This run uses the IHP SG13G2 PDK with a modified .lib file. The gates' delay, capacitance and power values were changed, so the results differ from those of the original IHP SG13G2. The other PDK files (.lef, .gds, wire RC) are unchanged.

### src/rtl/mips_pkg.sv
// Shared MIPS constants and types for the register file and its neighbours.
package mips_pkg;
    localparam int MIPS_XLEN  = 32;
    localparam int MIPS_NREGS = 32;

    typedef logic [4:0] reg_addr_t;

    localparam reg_addr_t ZERO_IDX = 5'd0;
endpackage

### src/rtl/register_file_2r1w_if.sv
// Decode/write-back side bus of the register file: two read ports, one write port.
interface register_file_2r1w_if
    import mips_pkg::*;
#(
    parameter int WIDTH = MIPS_XLEN,
    parameter int DEPTH = MIPS_NREGS
);
    localparam int AW = $clog2(DEPTH);

    logic [AW-1:0]    ra;
    logic [AW-1:0]    rb;
    logic [WIDTH-1:0] qa;
    logic [WIDTH-1:0] qb;
    logic             we;
    logic [AW-1:0]    wa;
    logic [WIDTH-1:0] wd;

    modport master (output ra, rb, we, wa, wd, input qa, qb);
    modport slave  (input ra, rb, we, wa, wd, output qa, qb);
endinterface

### src/rtl/register_file_2r1w_mux_nx1.sv
// Parametrised N-to-1 word selector; one instance per register-file read port.
module mux_nx1 #(
    parameter int WIDTH = 32,
    parameter int N     = 32
) (
    input  logic [N-1:0][WIDTH-1:0] d,
    input  logic [$clog2(N)-1:0]    sel,
    output logic [WIDTH-1:0]        q
);
    assign q = d[sel];
endmodule

### src/rtl/register_file_2r1w.sv
// MIPS GPR file: DEPTH x WIDTH, two combinational reads, one synchronous write.
// Optional same-cycle write-to-read forwarding when REG_FILE_BYPASS_EN is defined.
module register_file_2r1w
    import mips_pkg::*;
#(
    parameter int WIDTH    = MIPS_XLEN,
    parameter int DEPTH    = MIPS_NREGS,
    parameter bit ZERO_REG = 1'b1
) (
    input  logic                 clk,
    input  logic                 reset,
    register_file_2r1w_if.slave  bus
);
    localparam int          AW     = $clog2(DEPTH);
    localparam logic [AW-1:0] ZERO_A = AW'(ZERO_IDX);

    logic [DEPTH-1:0][WIDTH-1:0] regs;
    logic [WIDTH-1:0]            qa_raw;
    logic [WIDTH-1:0]            qb_raw;
    logic [WIDTH-1:0]            qa;
    logic [WIDTH-1:0]            qb;
    logic                        wr_ok;

    // Writes to the hardwired zero register are dropped at the source.
    assign wr_ok = bus.we && !(ZERO_REG && bus.wa == ZERO_A);

    always_ff @(posedge clk) begin
        if (reset)
            regs <= '0;
        else if (wr_ok)
            regs[bus.wa] <= bus.wd;
    end

    mux_nx1 #(.WIDTH(WIDTH), .N(DEPTH)) u_mux_a (.d(regs), .sel(bus.ra), .q(qa_raw));
    mux_nx1 #(.WIDTH(WIDTH), .N(DEPTH)) u_mux_b (.d(regs), .sel(bus.rb), .q(qb_raw));

    // Zero-forcing is applied last so it also overrides any forwarded data.
    always_comb begin
        qa = qa_raw;
        qb = qb_raw;
`ifdef REG_FILE_BYPASS_EN
        if (bus.we && !reset && bus.wa == bus.ra) qa = bus.wd;
        if (bus.we && !reset && bus.wa == bus.rb) qb = bus.wd;
`endif
        if (ZERO_REG && bus.ra == ZERO_A) qa = '0;
        if (ZERO_REG && bus.rb == ZERO_A) qb = '0;
    end

    assign bus.qa = qa;
    assign bus.qb = qb;
endmodule

### src/flat_wrapper.sv
// flat-port wrapper written by rule: the top's interface ports become plain ports
module register_file_2r1w_flat import mips_pkg::*;
#(
    parameter int WIDTH    = MIPS_XLEN,
    parameter int DEPTH    = MIPS_NREGS,
    parameter bit ZERO_REG = 1'b1
)
  (clk, reset, bus_ra, bus_rb, bus_we, bus_wa, bus_wd, bus_qa, bus_qb);
  register_file_2r1w_if #(.WIDTH(WIDTH), .DEPTH(DEPTH)) bus_i ();
  input  logic clk;
  input  logic reset;
  input wire logic [$bits(bus_i.ra)-1:0] bus_ra;
  input wire logic [$bits(bus_i.rb)-1:0] bus_rb;
  input wire logic [$bits(bus_i.we)-1:0] bus_we;
  input wire logic [$bits(bus_i.wa)-1:0] bus_wa;
  input wire logic [$bits(bus_i.wd)-1:0] bus_wd;
  output wire logic [$bits(bus_i.qa)-1:0] bus_qa;
  output wire logic [$bits(bus_i.qb)-1:0] bus_qb;
  assign bus_i.ra = bus_ra;
  assign bus_i.rb = bus_rb;
  assign bus_i.we = bus_we;
  assign bus_i.wa = bus_wa;
  assign bus_i.wd = bus_wd;
  assign bus_qa = bus_i.qa;
  assign bus_qb = bus_i.qb;
  register_file_2r1w #(.WIDTH(WIDTH), .DEPTH(DEPTH), .ZERO_REG(ZERO_REG)) u_core (.clk(clk), .reset(reset), .bus(bus_i));
endmodule
### config.mk
export PLATFORM = ihp-sg13g2
export DESIGN_NAME = register_file_2r1w_flat
export DESIGN_NICKNAME = d
export VERILOG_FILES = /design/src/rtl/mips_pkg.sv /design/src/rtl/register_file_2r1w_if.sv /design/src/rtl/register_file_2r1w_mux_nx1.sv /design/src/rtl/register_file_2r1w.sv /design/src/flat_wrapper.sv
export SDC_FILE = /design/constraint.sdc
export NUM_CORES = 2
export LEC_CHECK = 0
export ABC_CLOCK_PERIOD_IN_PS = 2000
export BUFFER_PORTS_ARGS = -buffer_cell sg13g2_buf_2
export CORE_ASPECT_RATIO = 0.75
export CORE_MARGIN = 20
export CORE_UTILIZATION = 49
export CTS_BUF_LIST = sg13g2_buf_16
export DETAILED_ROUTE_END_ITERATION = 16
export LIB_FILES = /design/modified/sg13g2_stdcell_typ_1p20V_25C.lib
export PLACE_DENSITY = 0.66
export SLEW_MARGIN = 10
export SYNTH_ARGS = -nofsm -noshare
export SYNTH_HDL_FRONTEND = slang
export SYNTH_HIERARCHICAL = 1
export SYNTH_SLANG_ARGS = --single-unit
### constraint.sdc
create_clock -name clk -period 2 [get_ports clk]
set_input_delay 0.1 -clock clk [delete_from_list [all_inputs] [get_ports clk]]
set_output_delay 0.1 -clock clk [all_outputs]
set_load 0.03 [all_outputs]
### ihp-sg13g2_excerpts/config.mk
# Some lines of ihp-sg13g2/config.mk
# The design's config.mk overrides what is set with ?=.
export DONT_USE_CELLS += \
sg13g2_lgcp_1 \
sg13g2_sighold \
sg13g2_slgcp_1 \
sg13g2_dfrbp_2
export IO_PLACER_V ?= Metal2
export IO_PLACER_H ?= Metal3
export MIN_ROUTING_LAYER    ?= Metal2
export MAX_ROUTING_LAYER    ?= Metal5
### ihp-sg13g2_excerpts/tech.lef
# Some lines of ihp-sg13g2/lef/sg13g2_tech.lef
LAYER Metal2
  TYPE ROUTING ;
  DIRECTION VERTICAL ;
  PITCH 0.48 ;
  WIDTH 0.20 ;
END Metal2
LAYER Metal3
  TYPE ROUTING ;
  DIRECTION HORIZONTAL ;
  PITCH 0.42 ;
  WIDTH 0.20 ;
END Metal3
LAYER Metal4
  TYPE ROUTING ;
  DIRECTION VERTICAL ;
  PITCH 0.48 ;
  WIDTH 0.20 ;
END Metal4
LAYER Metal5
  TYPE ROUTING ;
  DIRECTION HORIZONTAL ;
  PITCH 0.42 ;
  WIDTH 0.20 ;
END Metal5
# Some lines of ihp-sg13g2/lef/sg13g2_stdcell.lef
SITE CoreSite
  CLASS CORE ;
  SIZE 0.48 BY 3.78 ;
END CoreSite
### ihp-sg13g2_excerpts/setRC.tcl
# Some lines of ihp-sg13g2/setRC.tcl
# Resistance in kohm and capacitance in pF, per um of wire. Final timing uses extracted values instead.
set_layer_rc -layer Metal2 -resistance 2.53519E-03 -capacitance 1.69121E-04
set_layer_rc -layer Metal3 -resistance 1.54329E-03 -capacitance 1.82832E-04
set_layer_rc -layer Metal4 -resistance 6.31424E-04 -capacitance 1.66454E-04
set_layer_rc -layer Metal5 -resistance 6.84051E-04 -capacitance 8.57431E-05
set_wire_rc -signal -resistance 2.07259E-03 -capacitance 1.73072E-04
set_wire_rc -clock -resistance 2.48603E-03 -capacitance 1.44812E-04
### ihp-sg13g2_excerpts/modified/cells.lib
/* modified .lib: these are not the original PDK's values */
/* An excerpt, not the whole library; the values are the modified ones that the flow read. It holds,
   for a selection of cell families, the type with the most total area after synthesis. Some cells
   of the worst setup path after synthesis are included. Delay tables are given for some arcs of
   that path, cut to the rows and columns near its slews and loads. Of an arc's conditions, only
   those that set its delay on the path are kept. The other tables are samples, cut to their first
   index points. Other cells, attributes and tables are omitted. */
/* /design/modified/sg13g2_stdcell_typ_1p20V_25C.lib (modified) */
library (sg13g2_stdcell_typ_1p20V_25C) {
  delay_model : table_lookup;
  capacitive_load_unit (1,pf);
  leakage_power_unit : "1pW";
  time_unit : "1ns";
  voltage_unit : "1V";
  input_threshold_pct_fall : 50;
  input_threshold_pct_rise : 50;
  nom_voltage : 1.2;
  output_threshold_pct_fall : 50;
  output_threshold_pct_rise : 50;
  slew_lower_threshold_pct_fall : 20;
  slew_lower_threshold_pct_rise : 20;
  slew_upper_threshold_pct_fall : 80;
  slew_upper_threshold_pct_rise : 80;
  power_lut_template (POWER_7x7ds1) {
    variable_1 : input_transition_time;
    variable_2 : total_output_net_capacitance;
  }
  lu_table_template (TIMING_DELAY_7x7ds1) {
    variable_1 : input_net_transition;
    variable_2 : total_output_net_capacitance;
  }
  power_lut_template (passive_POWER_7x1ds1) {
    variable_1 : input_transition_time;
  }
  cell (sg13g2_a21o_1) {
    area : 12.7008;
    cell_leakage_power : 291.265;
    pin (X) {
      direction : "output";
      function : "((A1*A2)+B1)";
      max_capacitance : 0.3;
      timing () {
        related_pin : "A1";
        timing_sense : positive_unate;
        timing_type : combinational;
        cell_rise (TIMING_DELAY_7x7ds1) {
          index_1 ("0.0186, 0.0966");
          index_2 ("0.001, 0.0234");
          values ( \
            "0.0961148, 0.180237", \
            "0.138805, 0.223076" \
          );
        }
      }
    }
    pin (A1) {
      direction : "input";
      capacitance : 0.00296216;
      rise_capacitance : 0.00295388;
      fall_capacitance : 0.00297046;
    }
    pin (A2) {
      direction : "input";
      capacitance : 0.00306;
      rise_capacitance : 0.00310802;
      fall_capacitance : 0.00301198;
    }
    pin (B1) {
      direction : "input";
      capacitance : 0.00286848;
      rise_capacitance : 0.0029386;
      fall_capacitance : 0.00279837;
    }
  }
  cell (sg13g2_and2_1) {
    area : 9.072;
    cell_leakage_power : 154.123;
    pin (X) {
      direction : "output";
      function : "(A*B)";
      max_capacitance : 0.3;
      timing () {
        related_pin : "A";
        timing_sense : positive_unate;
        timing_type : combinational;
        cell_rise (TIMING_DELAY_7x7ds1) {
          index_1 ("0.0186, 0.0966");
          index_2 ("0.001, 0.0234, 0.039");
          values ( \
            "0.0576788, 0.117521, 0.155543", \
            "0.0856839, 0.146373, 0.184329" \
          );
        }
      }
    }
    pin (A) {
      direction : "input";
      capacitance : 0.00221203;
      rise_capacitance : 0.0022136;
      fall_capacitance : 0.00221044;
    }
    pin (B) {
      direction : "input";
      capacitance : 0.00220642;
      rise_capacitance : 0.00225286;
      fall_capacitance : 0.00215998;
    }
  }
  cell (sg13g2_buf_16) {
    area : 45.36;
    cell_leakage_power : 2341.31;
    pin (X) {
      direction : "output";
      function : "A";
      max_capacitance : 4.8;
    }
    pin (A) {
      direction : "input";
      capacitance : 0.0189254;
      rise_capacitance : 0.0192427;
      fall_capacitance : 0.018608;
    }
  }
  cell (sg13g2_buf_8) {
    area : 23.5872;
    pin (X) {
      direction : "output";
      function : "A";
      max_capacitance : 2.4;
      timing () {
        related_pin : "A";
        timing_sense : positive_unate;
        timing_type : combinational;
        cell_fall (TIMING_DELAY_7x7ds1) {
          index_1 ("0.0186, 0.0966");
          index_2 ("0.001, 0.1872");
          values ( \
            "0.0775402, 0.158158", \
            "0.123244, 0.20535" \
          );
        }
      }
    }
    pin (A) {
      direction : "input";
      capacitance : 0.00950802;
      rise_capacitance : 0.00966682;
      fall_capacitance : 0.00934922;
    }
  }
  cell (sg13g2_dfrbpq_1) {
    area : 48.9888;
    cell_leakage_power : 1209.92;
    pin (Q) {
      direction : "output";
      function : "IQ";
      max_capacitance : 0.3;
      timing () {
        related_pin : "CLK";
        timing_sense : non_unate;
        timing_type : rising_edge;
        cell_rise (TIMING_DELAY_7x7ds1) {
          index_1 ("0.0186, 0.0966");
          index_2 ("0.001, 0.0234, 0.039");
          values ( \
            "0.15006, 0.212694, 0.254277", \
            "0.186128, 0.249314, 0.291009" \
          );
        }
      }
    }
    pin (CLK) {
      direction : "input";
      capacitance : 0.0026312;
      rise_capacitance : 0.00282088;
      fall_capacitance : 0.00240989;
      internal_power () {
        rise_power (passive_POWER_7x1ds1) {
          index_1 ("0.0186, 0.0966");
          values ( \
            "0.0192214, 0.0185493" \
          );
        }
      }
    }
    pin (D) {
      direction : "input";
      capacitance : 0.00134864;
      rise_capacitance : 0.00133905;
      fall_capacitance : 0.00135823;
    }
    pin (RESET_B) {
      direction : "input";
      capacitance : 0.00483233;
      rise_capacitance : 0.00484176;
      fall_capacitance : 0.00482446;
    }
    ff (IQ,IQN) {
      clear : "RESET_B'";
      clocked_on : "CLK";
      next_state : "D";
    }
  }
  cell (sg13g2_inv_1) {
    area : 5.4432;
    cell_leakage_power : 143.017;
    pin (Y) {
      direction : "output";
      function : "!(A)";
      max_capacitance : 0.3;
      timing () {
        related_pin : "A";
        timing_sense : negative_unate;
        timing_type : combinational;
        cell_rise (TIMING_DELAY_7x7ds1) {
          index_1 ("0.0186, 0.0966");
          index_2 ("0.001, 0.0234");
          values ( \
            "0.0261172, 0.107819", \
            "0.0505884, 0.161771" \
          );
        }
      }
    }
    pin (A) {
      direction : "input";
      capacitance : 0.00249468;
      rise_capacitance : 0.0025397;
      fall_capacitance : 0.00244967;
    }
  }
  cell (sg13g2_mux2_1) {
    area : 18.144;
    cell_leakage_power : 315.314;
    pin (X) {
      direction : "output";
      function : "(!S*A0)+(S*A1)";
      max_capacitance : 0.3;
      internal_power () {
        related_pin : "S";
        rise_power (POWER_7x7ds1) {
          index_1 ("0.0186, 0.0966");
          index_2 ("0.001, 0.0234, 0.039");
          values ( \
            "0.0105291, 0.0109705, 0.0110024", \
            "0.0104231, 0.0108422, 0.01091" \
          );
        }
      }
    }
    pin (A0) {
      direction : "input";
      capacitance : 0.00258591;
      rise_capacitance : 0.0026254;
      fall_capacitance : 0.00254641;
    }
    pin (A1) {
      direction : "input";
      capacitance : 0.00268269;
      rise_capacitance : 0.00272202;
      fall_capacitance : 0.00264336;
    }
    pin (S) {
      direction : "input";
      capacitance : 0.00469679;
      rise_capacitance : 0.00473983;
      fall_capacitance : 0.00465375;
    }
  }
  cell (sg13g2_mux4_1) {
    area : 38.1024;
    pin (X) {
      direction : "output";
      function : "(A0*(!S0*!S1))+(A1*(S0*!S1))+(A2*(!S0*S1))+(A3*(S0*S1))";
      max_capacitance : 0.3;
      timing () {
        related_pin : "S0";
        timing_sense : negative_unate;
        timing_type : combinational;
        when : "(A2 * !A3 * S1)";
        cell_rise (TIMING_DELAY_7x7ds1) {
          index_1 ("0.0186, 0.0966, 0.174");
          index_2 ("0.001, 0.0234, 0.039");
          values ( \
            "0.144139, 0.21025, 0.247239", \
            "0.174726, 0.241104, 0.277884", \
            "0.195354, 0.261394, 0.298391" \
          );
        }
      }
    }
    pin (A0) {
      direction : "input";
      capacitance : 0.00258763;
      rise_capacitance : 0.00262807;
      fall_capacitance : 0.0025472;
    }
    pin (A1) {
      direction : "input";
      capacitance : 0.00256656;
      rise_capacitance : 0.00260451;
      fall_capacitance : 0.00252861;
    }
    pin (A2) {
      direction : "input";
      capacitance : 0.00258638;
      rise_capacitance : 0.0026252;
      fall_capacitance : 0.00254755;
    }
    pin (A3) {
      direction : "input";
      capacitance : 0.00264381;
      rise_capacitance : 0.00268155;
      fall_capacitance : 0.00260606;
    }
    pin (S0) {
      direction : "input";
      capacitance : 0.00767137;
      rise_capacitance : 0.00914251;
      fall_capacitance : 0.00620022;
    }
    pin (S1) {
      direction : "input";
      capacitance : 0.00466679;
      rise_capacitance : 0.00471817;
      fall_capacitance : 0.0046154;
    }
  }
  cell (sg13g2_nand3_1) {
    area : 9.072;
    cell_leakage_power : 144.727;
    pin (Y) {
      direction : "output";
      function : "!(A*B*C)";
      max_capacitance : 0.3;
      timing () {
        related_pin : "A";
        timing_sense : negative_unate;
        timing_type : combinational;
        cell_rise (TIMING_DELAY_7x7ds1) {
          index_1 ("0.0186, 0.0966");
          index_2 ("0.001, 0.0234, 0.039");
          values ( \
            "0.0189578, 0.0661465, 0.0981432", \
            "0.0364777, 0.0979523, 0.130978" \
          );
        }
      }
    }
    pin (A) {
      direction : "input";
      capacitance : 0.00319654;
      rise_capacitance : 0.00323647;
      fall_capacitance : 0.00315662;
    }
    pin (B) {
      direction : "input";
      capacitance : 0.00334053;
      rise_capacitance : 0.00345755;
      fall_capacitance : 0.00322352;
    }
    pin (C) {
      direction : "input";
      capacitance : 0.00330688;
      rise_capacitance : 0.00344128;
      fall_capacitance : 0.00317248;
    }
  }
  cell (sg13g2_nor2b_1) {
    area : 9.072;
    cell_leakage_power : 276.147;
    pin (Y) {
      direction : "output";
      function : "!(A+!B_N)";
      max_capacitance : 0.3;
      timing () {
        related_pin : "B_N";
        timing_sense : positive_unate;
        timing_type : combinational;
        cell_rise (TIMING_DELAY_7x7ds1) {
          index_1 ("0.0186, 0.0966");
          index_2 ("0.001, 0.0234, 0.039");
          values ( \
            "0.0740473, 0.209295, 0.301784", \
            "0.108592, 0.244095, 0.336868" \
          );
        }
      }
      internal_power () {
        related_pin : "B_N";
        rise_power (POWER_7x7ds1) {
          index_1 ("0.0186, 0.0966");
          index_2 ("0.001, 0.0234, 0.039");
          values ( \
            "0.00480242, 0.00498652, 0.00497338", \
            "0.00469276, 0.00492841, 0.00503152" \
          );
        }
      }
    }
    pin (A) {
      direction : "input";
      capacitance : 0.00283578;
      rise_capacitance : 0.00290746;
      fall_capacitance : 0.00276409;
    }
    pin (B_N) {
      direction : "input";
      capacitance : 0.00219795;
      rise_capacitance : 0.00222725;
      fall_capacitance : 0.00216867;
    }
  }
  cell (sg13g2_nor4_2) {
    area : 21.7728;
    pin (Y) {
      direction : "output";
      function : "!(A+B+C+D)";
      max_capacitance : 0.6;
      timing () {
        related_pin : "A";
        timing_sense : negative_unate;
        timing_type : combinational;
        cell_rise (TIMING_DELAY_7x7ds1) {
          index_1 ("0.0186, 0.0966, 0.174");
          index_2 ("0.001, 0.0468, 0.078");
          values ( \
            "0.11454, 0.397697, 0.587609", \
            "0.14076, 0.424484, 0.615077", \
            "0.157913, 0.444604, 0.635413" \
          );
        }
      }
      timing () {
        related_pin : "D";
        timing_sense : negative_unate;
        timing_type : combinational;
        cell_fall (TIMING_DELAY_7x7ds1) {
          index_1 ("0.0186, 0.0966");
          index_2 ("0.001, 0.0468");
          values ( \
            "0.0242884, 0.0784277", \
            "0.0486994, 0.126637" \
          );
        }
      }
    }
    pin (A) {
      direction : "input";
      capacitance : 0.00558611;
      rise_capacitance : 0.00552158;
      fall_capacitance : 0.00565064;
    }
    pin (B) {
      direction : "input";
      capacitance : 0.00554565;
      rise_capacitance : 0.00552882;
      fall_capacitance : 0.00556246;
    }
    pin (C) {
      direction : "input";
      capacitance : 0.0055019;
      rise_capacitance : 0.00552915;
      fall_capacitance : 0.00547465;
    }
    pin (D) {
      direction : "input";
      capacitance : 0.00536795;
      rise_capacitance : 0.00554712;
      fall_capacitance : 0.00518878;
    }
  }
  cell (sg13g2_o21ai_1) {
    area : 9.072;
    cell_leakage_power : 159.566;
    pin (Y) {
      direction : "output";
      function : "!((A1+A2)*B1)";
      max_capacitance : 0.3;
      timing () {
        related_pin : "A1";
        timing_sense : negative_unate;
        timing_type : combinational;
        cell_rise (TIMING_DELAY_7x7ds1) {
          index_1 ("0.0186, 0.0966, 0.174");
          index_2 ("0.001, 0.0234, 0.039");
          values ( \
            "0.0568153, 0.190083, 0.281336", \
            "0.0810461, 0.217627, 0.309121", \
            "0.0968014, 0.2412, 0.333029" \
          );
        }
      }
    }
    pin (A1) {
      direction : "input";
      capacitance : 0.00367499;
      rise_capacitance : 0.00377596;
      fall_capacitance : 0.00357402;
    }
    pin (A2) {
      direction : "input";
      capacitance : 0.00364125;
      rise_capacitance : 0.00384502;
      fall_capacitance : 0.00343749;
    }
    pin (B1) {
      direction : "input";
      capacitance : 0.0034985;
      rise_capacitance : 0.00359659;
      fall_capacitance : 0.00340041;
    }
  }
  cell (sg13g2_or2_1) {
    area : 9.072;
    cell_leakage_power : 133.278;
    pin (X) {
      direction : "output";
      function : "(A+B)";
      max_capacitance : 0.3;
      timing () {
        related_pin : "A";
        timing_sense : positive_unate;
        timing_type : combinational;
        cell_rise (TIMING_DELAY_7x7ds1) {
          index_1 ("0.0186, 0.0966");
          index_2 ("0.001, 0.0234, 0.039");
          values ( \
            "0.064258, 0.139469, 0.188982", \
            "0.106625, 0.182432, 0.232006" \
          );
        }
      }
    }
    pin (A) {
      direction : "input";
      capacitance : 0.00288844;
      rise_capacitance : 0.00287738;
      fall_capacitance : 0.00289948;
    }
    pin (B) {
      direction : "input";
      capacitance : 0.00268763;
      rise_capacitance : 0.00274828;
      fall_capacitance : 0.00262697;
    }
  }
  cell (sg13g2_tiehi) {
    area : 7.2576;
    cell_leakage_power : 68.518;
    pin (L_HI) {
      direction : "output";
      function : "1";
    }
  }
}
Results with the modified .lib:
== After elaboration in Yosys (flattened, before gate mapping) ==
Cells that the tools add are included.

* Equal/unequal tests: 0
* Bitwise gates (word level): 0
* Multiply operators: 0
* $lt $le $gt $ge: 4
* Shifts and indexed selects: 0
* $add $sub $neg: 0
* Div/mod/pow operators: 0
* Mux-type cells: 9
* Reductions and logical operators: 6

{| class="wikitable"
|+ Operator list
! kind !! number
|-
| 1024-bit bitwise mux || 1
|-
| 32-bit binary-select mux with 5-bit select || 2
|-
| 32-bit demux with 5-bit select || 1
|-
| 32-bit 2-to-1 mux || 5
|-
| 5-bit by 6-bit less-than comparator with 1-bit output, second input constant || 3
|-
| 5-bit logical NOT || 3
|-
| 5-bit by 1-bit greater-or-equal comparator with 1-bit output, second input constant || 1
|-
| 1-bit logical AND || 2
|-
| 1-bit logical NOT || 1
|}

* Memories: 0
* ROM bits: 0
* Bits in writable memories: 0
* Input port bits: 50
* Register bits: 1,024
* Latch bits: 0
* Output and inout bits: 64

== Depth between registers and ports, before layout ==
* Depth after elaboration: 5
* Gate-level depth with buffers: 9
* Depth with buffers taken out: 5

== By module ==
The synthesis kept the hierarchy.

{| class="wikitable"
|+ Modules (own cells, without submodules)
! module !! seq. area each (sq um) !! instances !! area an instance (sq um) !! cells each
|-
| register_file_2r1w || 48,596.9 || 1 || 84,391.4 || 3,507
|-
| mux_nx1 || 0.0 || 2 || 15,772.6 || 740
|}

== Worst setup path after synthesis ==
OpenSTA, ideal clock, no wires.

* Path kind: in2out
* Start point: in bus_ra[0]
* End point: out bus_qa[7]
* Path buffers: 3
* Data arrival time: 1,104 ps
* Stages: 8
* Slack: 796 ps
* Required time: 1,900 ps
* Cells stage by stage: buf_8 -> buf_16 -> buf_16 -> mux4_1 -> nor2b_1 -> nor4_2 -> nor4_2 -> nor2b_1

* Word-level cells in the longest chain between the ends: 3

{| class="wikitable"
|+ Ends and longest elaborated chain
! element !! line !! RTL
|-
| start: declaration || flat_wrapper.sv:12 || <nowiki>input wire logic [$bits(bus_i.ra)-1:0] bus_ra;</nowiki>
|-
| 32-bit binary-select mux with 5-bit select || register_file_2r1w_mux_nx1.sv:10 || <nowiki>assign q = d[sel];</nowiki>
|-
| 32-bit 2-to-1 mux (implied by the code) || register_file_2r1w_mux_nx1.sv:10 ||
|-
| net u_core.qa_raw[7] || register_file_2r1w.sv:18 || <nowiki>logic [WIDTH-1:0] qa_raw;</nowiki>
|-
| 32-bit 2-to-1 mux || register_file_2r1w.sv:45 || <nowiki>if (ZERO_REG && bus.ra == ZERO_A) qa = '0;</nowiki>
|-
| end: declaration || flat_wrapper.sv:17 || <nowiki>output wire logic [$bits(bus_i.qa)-1:0] bus_qa;</nowiki>
|}

The timed path passes the listed nets, and every way through them passes these cells. The select of a mux whose other input is x is not followed.

== Final worst setup path ==
* Start point: in bus_ra[3]
* End point: out bus_qa[3]

Same word-level chain as after synthesis.

== Use of the excerpt's cells after synthesis ==
{| class="wikitable"
|+ Cells by type
! library cell !! number !! area of all instances (sq um)
|-
| dfrbpq_1 || 992 || 48,596.9
|-
| mux2_1 || 1,120 || 20,321.3
|-
| mux4_1 || 458 || 17,450.9
|-
| nor2b_1 || 1,098 || 9,961.1
|-
| buf_16 || 95 || 4,309.2
|-
| buf_8 || 180 || 4,245.7
|-
| o21ai_1 || 216 || 1,959.6
|-
| or2_1 || 186 || 1,687.4
|-
| nor4_2 || 62 || 1,349.9
|-
| nand3_1 || 27 || 244.9
|-
| and2_1 || 4 || 36.3
|-
| a21o_1 || 2 || 25.4
|-
| inv_1 || 4 || 21.8
|-
| tiehi || 1 || 7.3
|-
| other types (17) || 542 || 5,719.0
|-
| total || 4,987 || 115,936.5
|}

== Cell delays on the worst setup path before layout ==
OpenSTA, ideal clock, no wires.

* Path kind: in2out
* Arrival at the input port: 0.1000 ns

{| class="wikitable"
|+ Arcs
! library cell !! pins !! edges !! input slew (ns) !! fanout !! load (pF) !! arc delay (ns) !! output arrival (ns)
|-
| buf_8 || A -> X || fall -> fall || 0.0000 || 2 || 0.0280 || 0.0783 || 0.1783
|-
| buf_16 || A -> X || fall -> fall || 0.0312 || 8 || 0.0902 || 0.1046 || 0.2829
|-
| buf_16 || A -> X || fall -> fall || 0.0406 || 10 || 0.0714 || 0.1060 || 0.3888
|-
| mux4_1 || S0 -> X || fall -> rise || 0.0368 || 1 || 0.0022 || 0.1549 || 0.5437
|-
| nor2b_1 || B_N -> Y || rise -> rise || 0.0266 || 1 || 0.0056 || 0.1050 || 0.6488
|-
| nor4_2 || D -> Y || rise -> fall || 0.0690 || 1 || 0.0056 || 0.0471 || 0.6959
|-
| nor4_2 || A -> Y || fall -> rise || 0.0393 || 1 || 0.0022 || 0.1291 || 0.8250
|-
| nor2b_1 || B_N -> Y || rise -> rise || 0.0867 || 1 || 0.0300 || 0.2789 || 1.1039
|}

* Data arrival time: 1.1039 ns
* Required time: 1.9000 ns
* Slack: 0.7961 ns

Results with the modified .lib:
==> flow_summary_export.csv <==
group,metric,value,unit
yosys,postSynthCellCount,4987,
yosys,synth_top_area_share,41.9,%
die,dieArea,278000,um^2
sta,drv_fanout,2,
yosys,yosysTopAreaCell,"dfrbpq_1",
cells_and_area,instances_no_fill,6741,
cells_and_area,areaGrowthSynthToFinish,14.1,%
cells_and_area,drive_above_1_share,13.0,%
sta,clock-skew-final,0,ps
power,vdd_drop_max,0.0155,V
yosys,synth-seq-cells,992,
place,finalWeightedCongestion,0.523,
die,dieHeight,461,um
sta,final_max_slew_viol_count,0,
sta,clock.fmax,0.520,GHz
grt,grt_first_pass_wirelength,392,mm
grt,grt_pass1_vias,45187,
sta,period_share,96.1,%
critical_path,cpMaxStageDelayCell,"buf_2",
place,numPortBuffers,113,
cells_and_area,post-route-util,56.7,%
yosys,ys_top_cells_by_area,"dfrbpq_1, mux2_1, mux4_1",
cells_and_area,top_register,"u_core/regs",
sta,worst_pin_slew,710,ps
grt,globalRouteOverflowTotal,0,
job,cap_violations,0,
yosys,synthMostInstantiatedCell,"mux2_1",
cells_and_area,nets,6782,
power,p_per_area,622,nW/um^2
critical_path,worstPathArrival,1820,ps
clock_network,clockBufferDepth,4,
grt,grt_max_degree,17,
detailed_routing,dr.pass1.iters,6,
clock_network,numCtsBuffers,173,
detailed_routing,vias,42853,
clock_network,path_clk_slew,30,ps
power,cellLeakagePower,9570,nW
die,coreArea,233000,um^2
place,placedCellCount,6513,
yosys,synth.avg_cell_area,23.2,um^2
critical_path,crit_path_start_kind,"primary input",
outcome,violations,"fanout limit",
detailed_routing,antenna_left,0,
detailed_routing,wl,278,mm
detailed_routing,drc_errors,0,
clock_network,cts_tree,"built",
clock_network,clock_sinks,992,
critical_path,path_cells,"buf_2, buf_2, or2_1, buf_8, buf_8, o21ai_1, nor4_2, buf_2, nor2b_1, buf_2",
cells_and_area,largest_reg_flops,992,
critical_path,ff2ff_setup_slack,1060,ps
critical_path,crit_buf_inv,6,
clock_network,htree_levels,5,
die,io_pins,114,
die,rows,110,
sta,hold_viol_final,0,
critical_path,cp_max_fo,8,
clock_network,clk_latency,550,ps
die,tap_cells,0,
detailed_routing,routedWlPerCell,41.2,um
clock_network,cts_root_buf,"buf_16",
yosys,syn_area,116000,um^2
die,initial_core_util,49.7,%
critical_path,crit_family,"buffers and inverters",
sta,finalSetupViolations,0,
yosys,yosysWarningCount,6,
sta,post-route-min-period,1920,ps
place,post-dp-hpwl,212,mm
grt,antenna_found_initial,4,
critical_path,slowest_delay,220,ps
grt,gr-usage-all-layers,12.6,%
detailed_routing,drtIter0Drc,2227,
power,total_power,0.0822,W
critical_path,cp.required,1900,ps
die,fp.dieW,602,um
yosys,synth_common_cells,"mux2_1, nor2b_1, dfrbpq_1",
sta,slew_headroom,71.7,%
yosys,synth_cell_types,31,
critical_path,endpoint_kind,"output pin",
hold_path,hp-class,"primary input to flop",
yosys,synth_seq_area_share,41.9,%
detailed_routing,via_per_inst,6.36,
critical_path,critPathKind,"primary input to output pin",
yosys,synth_ff_type,"dfrbpq_1",
sta,rsz0062_at_grt,"true",
critical_path,crit_path_frequent_cell,"buf_2",
outcome,status,"complete, but fails checks",
sta,tns,0,ps
cells_and_area,largestRegisters,"u_core/regs (992)",
==> path summary, 6_finish.rpt <==
path / startpoint / end / cells after the start
max reg2reg: u_core/regs[516]$_SDFFE_PP0P_ / u_core/regs[516]$_SDFFE_PP0P_ / 3
max: bus_ra[3] / bus_qa[3] / 10
min reg2reg: u_core/regs[507]$_SDFFE_PP0P_ / u_core/regs[507]$_SDFFE_PP0P_ / 2
min: bus_wd[21] / u_core/regs[85]$_SDFFE_PP0P_ / 5
==> power by group <==
part	switching (W)	internal [W]	total (W)
registers	0.0000660	0.0470	0.0471
logic	0.00214	0.00300	0.00514
clock network	0.00672	0.0233	0.0300
==> worst reg2reg max path, delay by kind of cell (launching register included) <==
family | cells | stage delay, ps
multiplexers | 1 | 90
buffers and inverters | 1 | 440
flip-flops | 1 | 190
AND/OR/NAND/NOR | 1 | 110
==> cells by family (layout without fill, tap and decap cells) <==
| family | after synthesis | count (layout) | share of synthesized area, % |
|---|---|---|---|
| buffers and inverters | 592 | 1285 | 10.5 |
| AOI/OAI and AO/OA | 218 | 218 | 1.71 |
| other | 2 | 1063 | 0.0125 |
| DFF | 992 | 992 | 41.9 |
| and+or+nand+nor | 1601 | 1601 | 13.2 |
| muxes | 1582 | 1582 | 32.6 |
==> placed cells by master (no fill, tap or decap) <==
cell type      count
mux2_1          1120
nand3b_1          10
or4_1             12
antennanp          7
nor4_2            64
dfrbpq_1         953
or2_2              2
buf_1            517
mux4_1           458
buf_8            165
nor2b_1         1080
nand3_1           27
nand2b_1          10
o21ai_1          216
and4_1             1
buf_2            276
mux2_2             4
a21o_1             2
nor2_1           134
buf_16           186
or2_1            184
nand2_1            2
or3_1              2
nor2_2             6
nand2_2            8
nand4_1            6
dlygate4sd3_1     41
and2_1             4
tielo             64
inv_1              4
dfrbpq_2          39
tiehi            992
nor4_1            22
nor2b_2           27
buf_4             96
==> what timing repair did <==
action / 4_1_cts / 5_1_grt
hold buffers: 42 / 0
setup buffers: 0 / 5
endpoints found under the setup margin: 13 / 33
pin swaps: 7 / 20
resized for setup: 14 / 93
hold endpoints to repair: 232 / 0
==> cell type report <==
cell class | count | area, um^2
Fill cell | 11733 | 101000
Inverter | 4 | 21.8
Clock buffer | 177 | 8030
Sequential cell | 992 | 48700
Antenna cell | 7 | 38.1
Tie cell | 1056 | 7660
Multi-Input combinational cell | 3401 | 55200
Timing Repair Buffer | 1104 | 12600
==> metal layers <==
layer	wire length, um	up-vias	part of all wire (%)	global-route usage [%]
Metal1	-	21422	-	-
Metal2	132000	20427	48	27.6
Metal3	137000	979	49	22.6
Metal4	8700	25	3.1	0.388
Metal5	214	-	0.077	0
==> stage by stage <==
| step | hold WS (ps) | cell area [um^2] | worst slack, ps |
|---|---|---|---|
| after detailed placement | 357 | 123000 | -370 |
| final | 89.0 | 132000 | 78.1 |
| after global placement | 354 | 123000 | -114 |
| after global routing | 9.43 | 132000 | -76.2 |
| after floorplan | 343 | 124000 | 796 |
| after CTS | 9.81 | 132000 | -2.18 |
(Power assumes the default switching activity.)
